This design was run with modified .lib files in place of the original ASAP7 PDK's. Gate delays, capacitances and power were changed (see the excerpt below), so these are not the results of the original ASAP7. The PDK's .lef, .gds and wire RC files are unchanged.

### config.mk
export PLATFORM = asap7
export DESIGN_NAME = seq_ctrl_flat
export DESIGN_NICKNAME = d
export VERILOG_FILES = /design/src/rtl/seq_ctrl_if.sv /design/src/rtl/seq_ctrl.sv /design/src/flat_wrapper.sv
export SDC_FILE = /design/constraint.sdc
export NUM_CORES = 1
export LEC_CHECK = 0
export BUFFER_PORTS_ARGS = -buffer_cell BUFx2_ASAP7_75t_R
export CAP_MARGIN = 20
export CORE_MARGIN = 2
export CORE_UTILIZATION = 30
export CORNER = TC
export DETAILED_ROUTE_END_ITERATION = 7
export GPL_TIMING_DRIVEN = 0
export PLACE_DENSITY = 0.59
export SKIP_LAST_GASP = 1
export SLEW_MARGIN = 0
export SYNTH_ARGS = -nofsm -noshare
export SYNTH_HDL_FRONTEND = slang
export SYNTH_SLANG_ARGS = --single-unit
export TC_NLDM_LIB_FILES = /design/modified/asap7sc7p5t_AO_RVT_TT_nldm_211120.lib /design/modified/asap7sc7p5t_INVBUF_RVT_TT_nldm_220122.lib /design/modified/asap7sc7p5t_OA_RVT_TT_nldm_211120.lib /design/modified/asap7sc7p5t_SIMPLE_RVT_TT_nldm_211120.lib /design/modified/asap7sc7p5t_SEQ_RVT_TT_nldm_220123.lib
### constraint.sdc
# times in ps, capacitances in fF
create_clock -name clock -period 420 [get_ports clock]
set_input_delay 84 -clock clock [delete_from_list [all_inputs] [get_ports clock]]
set_output_delay 84 -clock clock [all_outputs]
set_load 2 [all_outputs]
### src/rtl/seq_ctrl_if.sv
// seq_ctrl_if: sequencer control/status bundle between seq_ctrl (master) and the datapath/memory (slave).
interface seq_ctrl_if #(parameter int AW = 5, parameter int DW = 8);
  logic          run;
  logic [AW-1:0] pc;
  logic          acc_zero;
  logic          mem_ready;
  logic [DW-1:0] mem_rdata;
  logic          pc_inc;
  logic          pc_load;
  logic [AW-1:0] pc_target;
  logic [AW-1:0] mem_addr;
  logic          rmem;
  logic          wmem;
  logic [DW-1:0] ir;
  logic [DW-1:0] opnd;
  logic          acc_load;
  logic [1:0]    alu_op;
  logic          busy;
  logic          halted;
  logic          fault;
  modport master (
    input  run, pc, acc_zero, mem_ready, mem_rdata,
    output pc_inc, pc_load, pc_target, mem_addr, rmem, wmem, ir, opnd, acc_load, alu_op, busy, halted, fault
  );
  modport slave (
    output run, pc, acc_zero, mem_ready, mem_rdata,
    input  pc_inc, pc_load, pc_target, mem_addr, rmem, wmem, ir, opnd, acc_load, alu_op, busy, halted, fault
  );
endinterface

### src/rtl/seq_ctrl.sv
// seq_ctrl: multi-cycle FETCH/DECODE/MEM/WB sequencer for the accumulator CPU, with a mem_ready wait-state timeout.
module seq_ctrl #(
  parameter int AW       = 5,
  parameter int DW       = 8,
  parameter int MAX_WAIT = 15
) (
  input logic        clock,
  input logic        reset,
  seq_ctrl_if.master bus
);
  localparam int CW = $clog2(MAX_WAIT + 1);
  localparam logic [2:0] OP_HALT  = 3'd0;
  localparam logic [2:0] OP_LOAD  = 3'd1;
  localparam logic [2:0] OP_STORE = 3'd2;
  localparam logic [2:0] OP_ADD   = 3'd3;
  localparam logic [2:0] OP_SUB   = 3'd4;
  localparam logic [2:0] OP_JMP   = 3'd5;
  localparam logic [2:0] OP_JZ    = 3'd6;
  typedef enum logic [2:0] {S_IDLE, S_FETCH, S_DECODE, S_MEM, S_WB, S_HALT, S_FAULT} state_t;
  state_t        state_q, state_d;
  logic [DW-1:0] ir_q, ir_d;
  logic [DW-1:0] opnd_q, opnd_d;
  logic [CW-1:0] wait_q, wait_d;
  logic [2:0]    op;
  logic          is_store, needs_mem, jump, waiting, timeout;
  assign op        = ir_q[DW-1:AW];
  assign is_store  = op == OP_STORE;
  assign needs_mem = op inside {OP_LOAD, OP_STORE, OP_ADD, OP_SUB};
  assign jump      = op == OP_JMP || (op == OP_JZ && bus.acc_zero);
  assign waiting   = state_q inside {S_FETCH, S_MEM};
  // mem_ready in the last allowed cycle still wins over the timeout
  assign timeout   = waiting && !bus.mem_ready && wait_q == CW'(MAX_WAIT);
  always_comb begin
    state_d = state_q;
    ir_d    = ir_q;
    opnd_d  = opnd_q;
    wait_d  = (waiting && !bus.mem_ready) ? wait_q + 1'b1 : '0;
    case (state_q)
      S_IDLE:   state_d = bus.run ? S_FETCH : S_IDLE;
      S_FETCH: begin
        if (bus.mem_ready) begin
          ir_d    = bus.mem_rdata;
          state_d = S_DECODE;
        end else if (timeout) begin
          state_d = S_FAULT;
        end
      end
      S_DECODE: state_d = op == OP_HALT ? S_HALT : needs_mem ? S_MEM : S_FETCH;
      S_MEM: begin
        if (bus.mem_ready) begin
          opnd_d  = is_store ? opnd_q : bus.mem_rdata;
          state_d = is_store ? S_FETCH : S_WB;
        end else if (timeout) begin
          state_d = S_FAULT;
        end
      end
      S_WB:     state_d = S_FETCH;
      S_HALT:   state_d = bus.run ? S_FETCH : S_HALT;
      S_FAULT:  state_d = S_FAULT;
      default:  state_d = S_IDLE;
    endcase
  end
  always_ff @(posedge clock or negedge reset) begin
    if (!reset) begin
      state_q <= S_IDLE;
      ir_q    <= '0;
      opnd_q  <= '0;
      wait_q  <= '0;
    end else begin
      state_q <= state_d;
      ir_q    <= ir_d;
      opnd_q  <= opnd_d;
      wait_q  <= wait_d;
    end
  end
  // Moore decode from flops; only the JZ choice looks at acc_zero
  assign bus.pc_inc    = state_q == S_DECODE && !jump;
  assign bus.pc_load   = state_q == S_DECODE && jump;
  assign bus.pc_target = ir_q[AW-1:0];
  assign bus.mem_addr  = state_q == S_FETCH ? bus.pc : state_q == S_MEM ? ir_q[AW-1:0] : '0;
  assign bus.rmem      = state_q == S_FETCH || (state_q == S_MEM && !is_store);
  assign bus.wmem      = state_q == S_MEM && is_store;
  assign bus.ir        = ir_q;
  assign bus.opnd      = opnd_q;
  assign bus.acc_load  = state_q == S_WB;
  assign bus.alu_op    = state_q != S_WB ? 2'b00 : op == OP_ADD ? 2'b01 : op == OP_SUB ? 2'b10 : 2'b00;
  assign bus.busy      = !(state_q inside {S_IDLE, S_HALT, S_FAULT});
  assign bus.halted    = state_q == S_HALT;
  assign bus.fault     = state_q == S_FAULT;
endmodule
### src/flat_wrapper.sv
// flat-port wrapper written by rule: the top's interface ports become plain ports
module seq_ctrl_flat 
#(
  parameter int AW       = 5,
  parameter int DW       = 8,
  parameter int MAX_WAIT = 15
)
  (clock, reset, bus_run, bus_pc, bus_acc_zero, bus_mem_ready, bus_mem_rdata, bus_pc_inc, bus_pc_load, bus_pc_target, bus_mem_addr, bus_rmem, bus_wmem, bus_ir, bus_opnd, bus_acc_load, bus_alu_op, bus_busy, bus_halted, bus_fault);
  seq_ctrl_if #(.AW(AW), .DW(DW)) bus_i ();
  input logic clock;
  input logic reset;
  input wire logic [$bits(bus_i.run)-1:0] bus_run;
  input wire logic [$bits(bus_i.pc)-1:0] bus_pc;
  input wire logic [$bits(bus_i.acc_zero)-1:0] bus_acc_zero;
  input wire logic [$bits(bus_i.mem_ready)-1:0] bus_mem_ready;
  input wire logic [$bits(bus_i.mem_rdata)-1:0] bus_mem_rdata;
  output wire logic [$bits(bus_i.pc_inc)-1:0] bus_pc_inc;
  output wire logic [$bits(bus_i.pc_load)-1:0] bus_pc_load;
  output wire logic [$bits(bus_i.pc_target)-1:0] bus_pc_target;
  output wire logic [$bits(bus_i.mem_addr)-1:0] bus_mem_addr;
  output wire logic [$bits(bus_i.rmem)-1:0] bus_rmem;
  output wire logic [$bits(bus_i.wmem)-1:0] bus_wmem;
  output wire logic [$bits(bus_i.ir)-1:0] bus_ir;
  output wire logic [$bits(bus_i.opnd)-1:0] bus_opnd;
  output wire logic [$bits(bus_i.acc_load)-1:0] bus_acc_load;
  output wire logic [$bits(bus_i.alu_op)-1:0] bus_alu_op;
  output wire logic [$bits(bus_i.busy)-1:0] bus_busy;
  output wire logic [$bits(bus_i.halted)-1:0] bus_halted;
  output wire logic [$bits(bus_i.fault)-1:0] bus_fault;
  assign bus_i.run = bus_run;
  assign bus_i.pc = bus_pc;
  assign bus_i.acc_zero = bus_acc_zero;
  assign bus_i.mem_ready = bus_mem_ready;
  assign bus_i.mem_rdata = bus_mem_rdata;
  assign bus_pc_inc = bus_i.pc_inc;
  assign bus_pc_load = bus_i.pc_load;
  assign bus_pc_target = bus_i.pc_target;
  assign bus_mem_addr = bus_i.mem_addr;
  assign bus_rmem = bus_i.rmem;
  assign bus_wmem = bus_i.wmem;
  assign bus_ir = bus_i.ir;
  assign bus_opnd = bus_i.opnd;
  assign bus_acc_load = bus_i.acc_load;
  assign bus_alu_op = bus_i.alu_op;
  assign bus_busy = bus_i.busy;
  assign bus_halted = bus_i.halted;
  assign bus_fault = bus_i.fault;
  seq_ctrl #(.AW(AW), .DW(DW), .MAX_WAIT(MAX_WAIT)) u_core (.clock(clock), .reset(reset), .bus(bus_i));
endmodule
### asap7_excerpts/config.mk
# Some lines of asap7/config.mk
# The design's config.mk overrides what is set with ?=.
export DONT_USE_CELLS          = *x1p*_ASAP7* *xp*_ASAP7*
export DONT_USE_CELLS          += SDF* ICG*
export IO_PLACER_H             ?= M4
export IO_PLACER_V             ?= M5
export PLACE_DENSITY ?= 0.60
export MIN_ROUTING_LAYER       ?= M2
export MIN_CLK_ROUTING_LAYER   ?= M4
export MAX_ROUTING_LAYER       ?= M7
### asap7_excerpts/tech.lef
# Some lines of asap7/lef/asap7_tech_1x_201209.lef
LAYER M2
  TYPE ROUTING ;
  DIRECTION HORIZONTAL ;
  WIDTH 0.018 ;
  PITCH 0.045 0.036 ;
END M2
LAYER M3
  TYPE ROUTING ;
  DIRECTION VERTICAL ;
  PITCH 0.036 ;
  WIDTH 0.018 ;
END M3
LAYER M4
  TYPE ROUTING ;
  DIRECTION HORIZONTAL ;
  PITCH 0.048 ;
  WIDTH 0.024 ;
END M4
LAYER M5
  TYPE ROUTING ;
  DIRECTION VERTICAL ;
  PITCH 0.048 ;
  WIDTH 0.024 ;
END M5
LAYER M6
  TYPE ROUTING ;
  DIRECTION HORIZONTAL ;
  PITCH 0.064 ;
  WIDTH 0.032 ;
END M6
LAYER M7
  TYPE ROUTING ;
  DIRECTION VERTICAL ;
  PITCH 0.064 ;
  WIDTH 0.032 ;
  TYPE ROUTING ;
  DIRECTION VERTICAL ;
END M7
# Some lines of asap7/lef/asap7sc7p5t_28_R_1x_220121a.lef
SITE asap7sc7p5t
  CLASS CORE ;
  SIZE 0.054 BY 0.270 ;
END asap7sc7p5t
### asap7_excerpts/setRC.tcl
# Some lines of asap7/setRC.tcl
# kohm/um and fF/um, for estimates until the routed wires are extracted.
set_layer_rc -layer M2 -resistance 4.62311E-02 -capacitance 1.84542E-01
set_layer_rc -layer M3 -resistance 3.63251E-02 -capacitance 1.53955E-01
set_layer_rc -layer M4 -resistance 2.03083E-02 -capacitance 1.89434E-01
set_layer_rc -layer M5 -resistance 1.93005E-02 -capacitance 1.71593E-01
set_layer_rc -layer M6 -resistance 1.18619E-02 -capacitance 1.76146E-01
set_layer_rc -layer M7 -resistance 1.25311E-02 -capacitance 1.47030E-01
set_wire_rc -signal -resistance 3.23151E-02 -capacitance 1.73323E-01
set_wire_rc -clock -resistance 5.13971E-02 -capacitance 1.44549E-01
### asap7_excerpts/modified/cells.lib
/* modified .lib: these are not the original PDK's values */
/* An excerpt, not the whole library; the values are the modified ones that the flow read. It holds,
   for a selection of cell families, the type with the most instances after synthesis (run 1). Some
   cells of the worst setup path after layout (run 1) are included. Delay tables are given for some
   arcs of that path, cut to the rows and columns near its slews and loads. Further tables are
   examples, with their first few index points only. All files have the units and conditions of the
   first. Other cells, attributes and tables are omitted. */
/* /design/modified/asap7sc7p5t_AO_RVT_TT_nldm_211120.lib (modified) */
library (asap7sc7p5t_AO_RVT_TT_nldm_211120) {
  delay_model : table_lookup;
  capacitive_load_unit (1,ff);
  leakage_power_unit : "1pW";
  time_unit : "1ps";
  voltage_unit : "1V";
  input_threshold_pct_fall : 50;
  input_threshold_pct_rise : 50;
  nom_voltage : 0.7;
  output_threshold_pct_fall : 50;
  output_threshold_pct_rise : 50;
  slew_lower_threshold_pct_fall : 10;
  slew_lower_threshold_pct_rise : 10;
  slew_upper_threshold_pct_fall : 90;
  slew_upper_threshold_pct_rise : 90;
  lu_table_template (delay_template_7x7_x1) {
    variable_1 : input_net_transition;
    variable_2 : total_output_net_capacitance;
  }
  cell (AO21x1_ASAP7_75t_R) {
    area : 0.08748;
    leakage_power () {
      value : 174.72;
    }
    pin (Y) {
      direction : output;
      function : "(A1 * A2) + (B)";
      timing () {
        related_pin : "A1";
        timing_sense : positive_unate;
        timing_type : combinational;
        cell_rise (delay_template_7x7_x1) {
          index_1 ("5, 10, 20");
          index_2 ("0.72, 1.44, 2.88");
          values ( \
            "9.25568, 11.0723, 14.3734", \
            "9.87068, 11.6865, 14.9845", \
            "11.0004, 12.8181, 16.1228" \
          );
        }
      }
    }
    pin (A1) {
      direction : input;
      capacitance : 0.478181;
    }
    pin (A2) {
      direction : input;
      capacitance : 0.490217;
    }
    pin (B) {
      direction : input;
      capacitance : 0.490834;
    }
  }
}
/* /design/modified/asap7sc7p5t_INVBUF_RVT_TT_nldm_220122.lib (modified) */
library (asap7sc7p5t_INVBUF_RVT_TT_nldm_211120) {
  lu_table_template (delay_template_7x7_x1) {
    variable_1 : input_net_transition;
    variable_2 : total_output_net_capacitance;
  }
  power_lut_template (power_template_7x7_x1) {
    variable_1 : input_transition_time;
    variable_2 : total_output_net_capacitance;
  }
  cell (BUFx6f_ASAP7_75t_R) {
    area : 0.1458;
    leakage_power () {
      value : 785.802;
    }
    pin (Y) {
      direction : output;
      function : "A";
      timing () {
        related_pin : "A";
        timing_sense : positive_unate;
        timing_type : combinational;
        cell_rise (delay_template_7x7_x1) {
          index_1 ("5, 10, 20");
          index_2 ("2.88, 5.76, 11.52");
          values ( \
            "12.3387, 14.3727, 17.9448", \
            "13.7927, 15.8226, 19.3998", \
            "16.5694, 18.591, 22.1534" \
          );
        }
      }
      internal_power () {
        related_pin : "A";
        rise_power (power_template_7x7_x1) {
          index_1 ("5, 10");
          index_2 ("2.88, 5.76");
          values ( \
            "0.941352, 0.983994", \
            "0.921973, 0.961552" \
          );
        }
      }
    }
    pin (A) {
      direction : input;
      capacitance : 0.842009;
    }
  }
  cell (INVx1_ASAP7_75t_R) {
    area : 0.04374;
    leakage_power () {
      value : 60.3674;
    }
    pin (Y) {
      direction : output;
      function : "!A";
      timing () {
        related_pin : "A";
        timing_sense : negative_unate;
        timing_type : combinational;
        cell_fall (delay_template_7x7_x1) {
          index_1 ("10, 20");
          index_2 ("0.72, 1.44");
          values ( \
            "4.8592, 6.40055", \
            "6.36684, 8.42581" \
          );
        }
      }
    }
    pin (A) {
      direction : input;
      capacitance : 0.638526;
    }
  }
}
/* /design/modified/asap7sc7p5t_OA_RVT_TT_nldm_211120.lib (modified) */
library (asap7sc7p5t_OA_RVT_TT_nldm_211120) {
  lu_table_template (delay_template_7x7_x1) {
    variable_1 : input_net_transition;
    variable_2 : total_output_net_capacitance;
  }
  power_lut_template (power_template_7x7_x1) {
    variable_1 : input_transition_time;
    variable_2 : total_output_net_capacitance;
  }
  cell (OA21x2_ASAP7_75t_R) {
    area : 0.10206;
    leakage_power () {
      value : 224.056;
    }
    pin (Y) {
      direction : output;
      function : "(A1 * B) + (A2 * B)";
      timing () {
        related_pin : "A2";
        timing_sense : positive_unate;
        timing_type : combinational;
        cell_fall (delay_template_7x7_x1) {
          index_1 ("5, 10, 20");
          index_2 ("1.44, 2.88");
          values ( \
            "21.3746, 24.4826", \
            "22.6015, 25.7196", \
            "25.4371, 28.5539" \
          );
        }
      }
      internal_power () {
        related_pin : "B";
        when : "(!A1 * A2)";
        rise_power (power_template_7x7_x1) {
          index_1 ("5, 10, 20");
          index_2 ("1.44, 2.88, 5.76");
          values ( \
            "0.235136, 0.246499, 0.258027", \
            "0.230123, 0.241143, 0.252966", \
            "0.224458, 0.22956, 0.242401" \
          );
        }
      }
    }
    pin (A1) {
      direction : input;
      capacitance : 0.388279;
    }
    pin (A2) {
      direction : input;
      capacitance : 0.409424;
    }
    pin (B) {
      direction : input;
      capacitance : 0.400858;
    }
  }
}
/* /design/modified/asap7sc7p5t_SIMPLE_RVT_TT_nldm_211120.lib (modified) */
library (asap7sc7p5t_SIMPLE_RVT_TT_nldm_211120) {
  lu_table_template (delay_template_7x7_x1) {
    variable_1 : input_net_transition;
    variable_2 : total_output_net_capacitance;
  }
  cell (AND2x2_ASAP7_75t_R) {
    area : 0.08748;
    leakage_power () {
      value : 235.164;
    }
    pin (Y) {
      direction : output;
      function : "(A * B)";
    }
    pin (A) {
      direction : input;
      capacitance : 0.43016;
    }
    pin (B) {
      direction : input;
      capacitance : 0.468427;
    }
  }
  cell (AND3x1_ASAP7_75t_R) {
    area : 0.08748;
    pin (Y) {
      direction : output;
      function : "(A * B * C)";
      timing () {
        related_pin : "B";
        timing_sense : positive_unate;
        timing_type : combinational;
        cell_rise (delay_template_7x7_x1) {
          index_1 ("10, 20");
          index_2 ("1.44, 2.88");
          values ( \
            "20.601, 25.3759", \
            "22.2589, 27.0271" \
          );
        }
      }
    }
    pin (A) {
      direction : input;
      capacitance : 0.524882;
    }
    pin (B) {
      direction : input;
      capacitance : 0.492183;
    }
    pin (C) {
      direction : input;
      capacitance : 0.491538;
    }
  }
  cell (NAND2x1_ASAP7_75t_R) {
    area : 0.08748;
    leakage_power () {
      value : 142.327;
    }
    pin (Y) {
      direction : output;
      function : "(!A) + (!B)";
      timing () {
        related_pin : "A";
        timing_sense : negative_unate;
        timing_type : combinational;
        cell_rise (delay_template_7x7_x1) {
          index_1 ("5, 10, 20");
          index_2 ("0.72, 1.44, 2.88");
          values ( \
            "6.84889, 8.80526, 12.621", \
            "7.98105, 10.0016, 13.8047", \
            "10.3955, 12.378, 16.2281" \
          );
        }
      }
    }
    pin (A) {
      direction : input;
      capacitance : 0.70303;
    }
    pin (B) {
      direction : input;
      capacitance : 0.703135;
    }
  }
  cell (NOR2x2_ASAP7_75t_R) {
    area : 0.1458;
    leakage_power () {
      value : 252.754;
    }
    pin (Y) {
      direction : output;
      function : "(!A * !B)";
      timing () {
        related_pin : "A";
        timing_sense : negative_unate;
        timing_type : combinational;
        cell_rise (delay_template_7x7_x1) {
          index_1 ("5, 10");
          index_2 ("1.44, 2.88");
          values ( \
            "8.01102, 10.468", \
            "9.29212, 11.765" \
          );
        }
      }
    }
    pin (A) {
      direction : input;
      capacitance : 1.83425;
    }
    pin (B) {
      direction : input;
      capacitance : 1.94829;
    }
  }
  cell (OR3x1_ASAP7_75t_R) {
    area : 0.08748;
    leakage_power () {
      value : 202.512;
    }
    pin (Y) {
      direction : output;
      function : "(A) + (B) + (C)";
      timing () {
        related_pin : "A";
        timing_sense : positive_unate;
        timing_type : combinational;
        cell_rise (delay_template_7x7_x1) {
          index_1 ("5, 10");
          index_2 ("0.72, 1.44");
          values ( \
            "7.71673, 9.4917", \
            "8.68863, 10.4602" \
          );
        }
      }
    }
    pin (A) {
      direction : input;
      capacitance : 0.414056;
    }
    pin (B) {
      direction : input;
      capacitance : 0.387143;
    }
    pin (C) {
      direction : input;
      capacitance : 0.387344;
    }
  }
  cell (TIEHIx1_ASAP7_75t_R) {
    area : 0.04374;
    leakage_power () {
      value : 1.11358;
    }
    pin (H) {
      direction : output;
      function : "1";
    }
  }
  cell (XNOR2x2_ASAP7_75t_R) {
    area : 0.16038;
    leakage_power () {
      value : 321.69;
    }
    pin (Y) {
      direction : output;
      function : "(A * B) + (!A * !B)";
      timing () {
        related_pin : "A";
        timing_sense : positive_unate;
        timing_type : combinational;
        when : "B";
        cell_rise (delay_template_7x7_x1) {
          index_1 ("5, 10, 20");
          index_2 ("1.44, 2.88");
          values ( \
            "11.8424, 13.8409", \
            "12.4668, 14.4651", \
            "13.6825, 15.6742" \
          );
        }
      }
    }
    pin (A) {
      direction : input;
      capacitance : 0.690585;
    }
    pin (B) {
      direction : input;
      capacitance : 0.667647;
    }
  }
}
/* /design/modified/asap7sc7p5t_SEQ_RVT_TT_nldm_220123.lib (modified) */
library (asap7sc7p5t_SEQ_RVT_TT_nldm_220123) {
  lu_table_template (delay_template_7x7) {
    variable_1 : input_net_transition;
    variable_2 : total_output_net_capacitance;
  }
  power_lut_template (passive_power_template_7x1) {
    variable_1 : input_transition_time;
  }
  cell (DFFASRHQNx1_ASAP7_75t_R) {
    area : 0.37908;
    leakage_power () {
      value : 415.519;
    }
    pin (QN) {
      direction : output;
      function : "IQN";
      timing () {
        related_pin : "CLK";
        timing_sense : non_unate;
        timing_type : rising_edge;
        cell_fall (delay_template_7x7) {
          index_1 ("10, 20, 40");
          index_2 ("2.88, 5.76");
          values ( \
            "61.3614, 73.3133", \
            "64.3525, 76.3066", \
            "69.3968, 81.3544" \
          );
        }
      }
    }
    pin (CLK) {
      direction : input;
      capacitance : 0.361061;
      internal_power () {
        when : "(!D * !RESETN * !SETN * !QN)";
        rise_power (passive_power_template_7x1) {
          index_1 ("5, 10");
          values ( \
            "0.451254, 0.446343" \
          );
        }
      }
    }
    pin (D) {
      direction : input;
      capacitance : 0.43811;
    }
    pin (RESETN) {
      direction : input;
      capacitance : 0.577036;
    }
    pin (SETN) {
      direction : input;
      capacitance : 0.841971;
    }
    ff (IQN,IQNN) {
      clear : "!SETN";
      clocked_on : "CLK";
      next_state : "!D";
      preset : "!RESETN";
    }
  }
}
# results with the modified .lib
# The excerpt's cells in the synthesized netlist (run 1)
[synth_cell_usage]
columns = ["lib_cell", "n", "total_area_um2"]
rows = [
  ["DFFASRHQNx1", 23, 8.719],
  ["INVx1", 19, 0.831],
  ["BUFx6f", 14, 2.041],
  ["OR3x1", 12, 1.050],
  ["OA21x2", 11, 1.123],
  ["AO21x1", 11, 0.962],
  ["AND2x2", 10, 0.875],
  ["AND3x1", 9, 0.787],
  ["NAND2x1", 6, 0.525],
  ["XNOR2x2", 1, 0.160],
  ["NOR2x2", 1, 0.146],
  ["TIEHIx1", 1, 0.044],
  ["other types (15)", 48, 4.549],
  ["all cells", 166, 21.812],
]

# Worst setup path after layout (run 1), arc by arc
# With extracted wires. A load is pins plus wire; the timer also models wire resistance, so a delay can differ from the table's value at that load.
[layout_path_start]
path_type = "reg2out"
launch_clock_arrival_ps = 38.6
[layout_arcs]
columns = ["lib_cell", "pins", "edges", "input_wire_delay_ps", "input_transition_ps", "fanout", "load_fF", "cell_delay_ps", "t_out_ps"]
rows = [
  ["DFFASRHQNx1", "CLK to QN", "rise to fall", 0.0, 30.5, 5, 4.12, 72.0, 110.6],
  ["INVx3", "A to Y", "fall to rise", 0.3, 42.7, 6, 3.68, 12.0, 122.8],
  ["AND3x1", "B to Y", "rise to rise", 0.2, 14.1, 2, 1.63, 21.8, 144.9],
  ["BUFx6f", "A to Y", "rise to rise", 0.1, 15.5, 10, 7.30, 18.0, 163.0],
  ["INVx1", "A to Y", "rise to fall", 0.4, 13.2, 1, 0.82, 5.5, 169.0],
  ["OA21x2", "A2 to Y", "fall to fall", 0.1, 5.8, 1, 0.41, 19.3, 188.4],
  ["BUFx2", "A to Y", "fall to fall", 0.0, 7.1, 1, 0.40, 14.2, 202.7],
  ["BUFx2", "A to Y", "fall to fall", 0.0, 5.2, 1, 2.29, 16.9, 219.6],
]
[layout_capture]
arrival_ps = 220.0
required_time_ps = 336.0
setup_slack_ps = 116.0

# results with the modified .lib
==> run_results.csv, run 1 <==
group,metric,value,unit
critical_path,setup.worst_path.start,"u_core.bus.ir[6]",
status,status,"finished clean",
clock_network,htree_num_levels,1,
detailed_routing,postRouteAntennaNets,0,
place,io_buffers,53,
clock_network,cts_tree,"built",
critical_path,r2r-start,"u_core.state_q[2]",
synthesis,ys_seq_elements,23,
clock_network,clkLatencyLatePin,39,ps
global_routing,grt_pass1_wl,806,um
place,placed_cell_area,28.4,um^2
power_and_ir_drop,power.net_switching,0.000158,W
synthesis,synth.avg_cell_area,0.131,um^2
cells_and_area,drive_above_1_share,53.1,%
floorplan,die_h,12.5,um
clock_network,root_buffer,"BUFx2",
cells_and_area,final_nets,264,
power_and_ir_drop,vdd_drop_max,3.39,mV
power_and_ir_drop,sequentialPowerShare,28.5,%
power_and_ir_drop,power.leakage,38.8,nW
synthesis,synth_top_cell_by_area,"DFFASRHQNx1",
synthesis,synthFlopType,"DFFASRHQNx1",
power_and_ir_drop,power.share.switching,24.0,%
synthesis,yosys_warnings,1,
power_and_ir_drop,p_comb_share,66.1,%
hold_path,hold_path.class,"in2async",
detailed_routing,drc_errors,0,
floorplan,core,68.2,um^2
flow_run,cap_viol_max_count,0,
critical_path,crit_fanout,10,
global_routing,grt_pass1_vias,1599,
critical_path,arrival,220,ps
place,dp_hpwl,426,um
clock_network,cts_resized,0,
clock_network,cts.sinks,23,
power_and_ir_drop,p_int,0.000502,W
sta,holdWs,49.0,ps
detailed_routing,vias_per_cell,5.52,
synthesis,seq_area_frac_synth,40.0,%
synthesis,synthTopCellsByArea,"DFFASRHQNx1 (40%), BUFx6f (9.4%), OA21x2 (5.1%), OR3x1 (4.8%), AO21x1 (4.4%)",
floorplan,die_area,157,um^2
global_routing,grt-busiest-layer,"M2",
synthesis,synth_cell_types,27,
detailed_routing,num_vias,1684,
critical_path,path_class,"reg2out",
clock_network,path_clk_slew,30,ps
floorplan,ios,54,
synthesis,synth_top_area_share,40.0,%
cells_and_area,final_area,28.7,um^2
power_and_ir_drop,total_power,0.000661,W
synthesis,synth_cells,166,
floorplan,die_w,12.5,um
detailed_routing,drt_iter0_drc,16,
power_and_ir_drop,p_per_area,23000,nW/um^2
clock_network,cts_made_buffers,3,
global_routing,grt_usage,4.10,%
detailed_routing,firstDrtPassIters,2,
floorplan,initial_core_util,32.0,%
sta,grt_setup_unrepaired,"no",
sta,maxSlewViolCount,0,
sta,slew-limit-headroom,77.2,%
sta,setup_viol,0,
critical_path,critical_path_required,336,ps
detailed_routing,wl_per_cell,1.73,um
clock_network,cts_setup_buffers,0,
cells_and_area,fillerInstances,384,
global_routing,m3_usage,7.93,%
clock_network,cts.hold.buffers_added,0,
sta,period_share,72.4,%
sta,post-route-min-period,304,ps
critical_path,startpoint_type,"flop",
sta,hold_violations,0,
sta,tns,0,ps
place,place_congestion,0.542,
power_and_ir_drop,pwr-share-clk,5.4,%
cells_and_area,fin_util,42.0,%
sta,clock_skew,3.63,ps
sta,fmax,3.29,GHz
critical_path,endpoint_kind,"output port",
detailed_routing,wl,527,um
synthesis,async_flop_share,100,%
floorplan,std_cell_rows,30,
global_routing,grt_max_degree,24,
global_routing,overflow,0,
synthesis,synth_area,21.8,um^2
global_routing,grt.m4_usage,2.33,%
cells_and_area,antenna_cells,0,
cells_and_area,syn2layout_area_growth,31.5,%
clock_network,cts.path.max_buffers,2,
sta,worstMarginPinSlew,72.9,ps
global_routing,use_m2,8.53,%
==> final cells by class <==
type	instances	area, um^2	area share (%)
Sequential cell	23	8.72	30.4
Multi-Input combinational cell	85	8.34	29.1
Timing Repair Buffer	53	3.86	13.5
Buffer	34	3.60	12.6
Tap cell	60	1.75	6.10
Inverter	23	1.11	3.86
Tie cell	23	1.01	3.51
Clock buffer	4	0.292	1.02
==> Yosys cell counts, types with 2 or more instances <==
master	count
INVx1	19
OA211x2	6
NAND2x1	6
OR4x1	4
AND2x2	10
OR2x2	2
OA21x2	11
BUFx3	7
AND4x2	2
BUFx2	13
AOI21x1	3
AND3x1	9
AO21x1	11
DFFASRHQNx1	23
BUFx6f	14
OR3x1	12
AND4x1	3
INVx2	2
==> layer usage <==
| layer | vias to the layer above | wire length (um) |
|---|---|---|
| M3 | 102 | 236 |
| M7 | - | 0 |
| M4 | 32 | 63 |
| M6 | 0 | 0 |
| M1 | 656 | - |
| M2 | 894 | 201 |
| M5 | 0 | 26 |
==> registers in the layout (all words and copies together), names as in the netlist <==
register	flops
u_core.state_q	3
u_core.bus.opnd	8
u_core.bus.ir	8
u_core.wait_q	4
==> worst paths after layout <==
| check | endpoint | slack (ps) | cells past startpoint |
|---|---|---|---|
| max | bus_rmem | 116 | 7 |
| min | u_core.state_q[1] | 49 | 1 |
| max reg2reg | u_core.bus.opnd[3] | 235 | 7 |
| min reg2reg | u_core.bus.ir[2] | 55 | 2 |
| max in group asynchronous | u_core.bus.opnd[4] | 351 | 1 |
| min in group clock | u_core.bus.ir[2] | 55 | 2 |
==> critical path: stages (launching register included) <==
cell         delay (ps)
DFFASRHQNx1          72
INVx3                12
AND3x1               22
BUFx6f               18
INVx1                 6
OA21x2               19
BUFx2                14
BUFx2                17
==> metrics by stage <==
step | std cells | worst slack (ps)
final | 305 | 116
after floorplan | 188 | 184
after global routing | 305 | 106
after CTS | 305 | 116
after global placement | 301 | 164
after detailed placement | 301 | 163
==> logic make-up after synthesis <==
logic type / count (synthesis) / share of synthesized area [%]
xor gates and xnor gates: 2 / 1.47
AOI/OAI and AO/OA: 33 / 15.6
other: 1 / 0.201
and+or+nand+nor: 50 / 21.2
DFF: 23 / 40.0
buffers and inverters: 57 / 21.6
==> power groups by stage <==
stage | clock, W | sequential (W) | combinational (W)
after floorplan | 0 | 0.000189 | 0.000333
after CTS | 0.0000361 | 0.000188 | 0.000442
after global placement | 0 | 0.000191 | 0.000441
after detailed placement | 0 | 0.000191 | 0.000441
after global routing | 0.0000375 | 0.000189 | 0.000454
final | 0.0000357 | 0.000188 | 0.000437
==> placed cells by master (no fill, tap or decap), drive strengths merged <==
| cell | n |
|---|---|
| AND3 | 9 |
| BUF | 91 |
| OR2 | 2 |
| OR3 | 12 |
| AND4 | 5 |
| OA21 | 11 |
| OAI21 | 1 |
| OA211 | 6 |
| INV | 23 |
| AO21 | 11 |
| XNOR2 | 1 |
| AO221 | 1 |
| NOR2 | 1 |
| DFFASRHQN | 23 |
| OR4 | 5 |
| XOR2 | 1 |
| AOI21 | 3 |
| AND2 | 10 |
| NAND2 | 6 |
| TIEHI | 23 |
(Power assumes the default switching activity.)
==> inputs of run 2 (changes only) <==
--- a/config.mk
+++ b/config.mk
@@ -5,6 +5,7 @@
 export SDC_FILE = /design/constraint.sdc
 export NUM_CORES = 1
 export LEC_CHECK = 0
+export ABC_AREA = 1
 export BUFFER_PORTS_ARGS = -buffer_cell BUFx2_ASAP7_75t_R
 export CAP_MARGIN = 20
 export CORE_MARGIN = 2
@@ -12,7 +13,7 @@
 export CORNER = TC
 export DETAILED_ROUTE_END_ITERATION = 7
 export GPL_TIMING_DRIVEN = 0
-export PLACE_DENSITY = 0.59
+export PLACE_DENSITY = 0.58
 export SKIP_LAST_GASP = 1
 export SLEW_MARGIN = 0
 export SYNTH_ARGS = -nofsm -noshare
==> constraint.sdc (replaced) <==
# times in ps, capacitances in fF
create_clock -name clock -period 290 [get_ports clock]
set_input_delay 58 -clock clock [delete_from_list [all_inputs] [get_ports clock]]
set_output_delay 58 -clock clock [all_outputs]
set_load 2 [all_outputs]
# results with the modified .lib
==> run 2 against run 1 <==
Core utilization shrank 1.5 points. Cell area grew 9.4%. Clock skew shrank 0.76 ps. Clock power grew 32%. Critical endpoint is now bus_mem_addr[0].
==> run_results.csv, run 2 <==
group,metric,value,unit
status,status,"finished clean",
floorplan,ios,54,
cells_and_area,final_nets,284,
clock_network,cts_resized,0,
place,io_buffers,53,
detailed_routing,postRouteAntennaNets,0,
cells_and_area,drive_above_1_share,34.0,%
critical_path,path_cells,"INVx1 > NAND3x2 > INVx3 > BUFx4f > AO22x1 > BUFx2",
critical_path,setup.worst_path.start,"u_core.state_q[1]",
cells_and_area,fin_util,40.5,%
global_routing,grt_usage,4.11,%
detailed_routing,drc_errors,0,
flow_run,cap_viol_max_count,0,
synthesis,synthTopCellsByCount,"INVx1 (46), NAND2x1 (35), DFFASRHQNx1 (23)",
power_and_ir_drop,total_power,0.000817,W
critical_path,endpoint_kind,"output port",
clock_network,clkLatencyLatePin,38,ps
sta,clock_skew,2.87,ps
floorplan,std_cell_rows,32,
power_and_ir_drop,sequentialPowerShare,31.8,%
detailed_routing,wl_m3,248,um
clock_network,cts_made_buffers,3,
clock_network,cts.path.max_buffers,2,
sta,hold_violations,0,
synthesis,async_flop_share,100,%
synthesis,synth_cells,186,
synthesis,synthTopCellsByArea,"DFFASRHQNx1 (36%), NAND2x1 (13%), INVx1 (8.2%), AO31x2 (7.6%), NAND3x1 (5.3%)",
clock_network,path_clk_slew,30,ps
floorplan,die_area,169,um^2
critical_path,startpoint_type,"flop",
detailed_routing,drt_iter0_drc,7,
sta,maxSlewViolCount,0,
critical_path,cpPeakStageDelay,69,ps
cells_and_area,final_cell_mix,"BUFx2 (63), INVx1 (46), NAND2x1 (35)",
critical_path,critical_path_required,232,ps
power_and_ir_drop,power.share.switching,30.4,%
critical_path,arrival,210,ps
power_and_ir_drop,power.net_switching,0.000248,W
detailed_routing,wl_m4,43,um
power_and_ir_drop,p_int,0.000569,W
synthesis,synth_area,24.4,um^2
global_routing,grt_pass1_vias,1679,
detailed_routing,num_vias,1712,
detailed_routing,vias_per_cell,5.20,
synthesis,synth_top_area_share,35.7,%
floorplan,core,77.4,um^2
global_routing,grt_pass1_wl,872,um
detailed_routing,m2_length,211,um
global_routing,grt_max_degree,24,
clock_network,htree_num_levels,1,
synthesis,seq_area_frac_synth,35.7,%
cells_and_area,final_common_cell,"BUFx2",
hold_path,hold_path.class,"in2async",
detailed_routing,wl_per_cell,1.69,um
cells_and_area,fillerInstances,440,
critical_path,cp_top_family,"buffers and inverters",
cells_and_area,antenna_cells,0,
sta,period_share,92.5,%
sta,setup_viol,0,
sta,fmax,3.73,GHz
power_and_ir_drop,p_comb_share,62.4,%
critical_path,path_class,"reg2out",
global_routing,overflow,0,
synthesis,ys_seq_elements,23,
sta,post-route-min-period,268,ps
synthesis,synth_cell_types,27,
floorplan,die_w,13.0,um
synthesis,synth.avg_cell_area,0.131,um^2
sta,grt_setup_unrepaired,"no",
cells_and_area,syn2layout_area_growth,28.6,%
critical_path,critPathBufInv,4,
synthesis,synthFlopType,"DFFASRHQNx1",
sta,slew-limit-headroom,77.3,%
floorplan,die_h,13.0,um
critical_path,crit_fanout,10,
synthesis,yosys_warnings,1,
power_and_ir_drop,vdd_drop_max,4.36,mV
clock_network,cts_setup_buffers,0,
place,place_congestion,0.565,
synthesis,synth_top_cell_by_area,"DFFASRHQNx1",
power_and_ir_drop,pwr-share-clk,5.8,%
detailed_routing,firstDrtPassIters,2,
clock_network,root_buffer,"BUFx2",
clock_network,cts.hold.buffers_added,0,
detailed_routing,wl,557,um
clock_network,cts_tree,"built",
power_and_ir_drop,power.leakage,33.9,nW
synthesis,yosysMostFrequentCell,"INVx1",
sta,tns,0,ps
critical_path,crit_path_top_delay_cell,"DFFASRHQNx1",
critical_path,r2r-start,"u_core.state_q[1]",
power_and_ir_drop,p_per_area,26000,nW/um^2
floorplan,initial_core_util,31.5,%
clock_network,cts.sinks,23,
sta,worstMarginPinSlew,72.5,ps
place,dp_hpwl,464,um
run 2: changes by cell type after synthesis, sizes merged, moves of 6 or more:
cell,before,now
AND2,10,0
AO21,11,3
AO31,0,8
BUF,34,15
INV,23,49
NAND2,6,38
NAND3,0,9
OA21,11,0
OA211,6,0
OAI21,1,9
OR3,12,4
run 2: per-layer routing:
metal  vias up  GRT usage (%)  part of all wire, %
M3          76           8.01                   45
M2         903           8.45                   38
M7           -              0                    0
M1         694              -                    -
M5           0           2.17                  9.7
M6           0              0                    0
M4          39           1.50                  7.7
run 2: kinds of logic (layout without fill, tap and decap cells):
kind of cell    after synthesis  count (layout)  share of synthesized area [%]
buf+inv                      64             121                           16.2
simple gates                 63              63                           26.5
other cells                   1              23                          0.179
compound gates               34              34                           20.7
xor+xnor                      1               1                          0.657
flops                        23              23                           35.7
run 2: metrics by stage:
stage / setup WS [ps] / hold slack (ps) / std cells / cell area (um^2)
after global routing: 10.7 / 23.0 / 329 / 31.4
after CTS: 19.7 / 23.6 / 329 / 31.4
after global placement: 68.3 / 52.8 / 325 / 31.1
after detailed placement: 67.4 / 53.5 / 325 / 31.1
final: 21.8 / 22.6 / 329 / 31.4
after floorplan: 92.5 / 39.2 / 208 / 25.4
run 2: final timing paths:
check                      slack, ps                 end  depth (start not counted)
setup / recovery                  22     bus_mem_addr[0]                          6
hold / removal                    23    u_core.wait_q[3]                          1
setup reg to reg                 119   u_core.state_q[2]                          6
hold reg to reg                   51    u_core.wait_q[3]                          2
max in group asynchronous        247   u_core.state_q[0]                          1
min in group clock                27  u_core.bus.opnd[3]                          3
run 2: power groups by stage:
stage	Sequential [W]	Combinational, W	Clock, W
2_1_floorplan	0.000262	0.000371	0
6_report	0.000260	0.000510	0.0000471
5_1_grt	0.000262	0.000536	0.0000514
3_3_place_gp	0.000265	0.000514	0
4_1_cts	0.000260	0.000518	0.0000484
3_5_place_dp	0.000265	0.000517	0
run 2: area by class of cell:
type                            count  area [um^2]  area share (%)
Tap cell                           64         1.87            5.95
Tie cell                           23         1.01            3.21
Multi-Input combinational cell     98         11.7            37.3
Clock buffer                        3        0.219           0.697
Buffer                             15         1.74            5.53
Inverter                           49         2.22            7.06
Sequential cell                    23         8.72            27.8
Clock inverter                      1       0.0583           0.186
Timing Repair Buffer               53         3.86            12.3
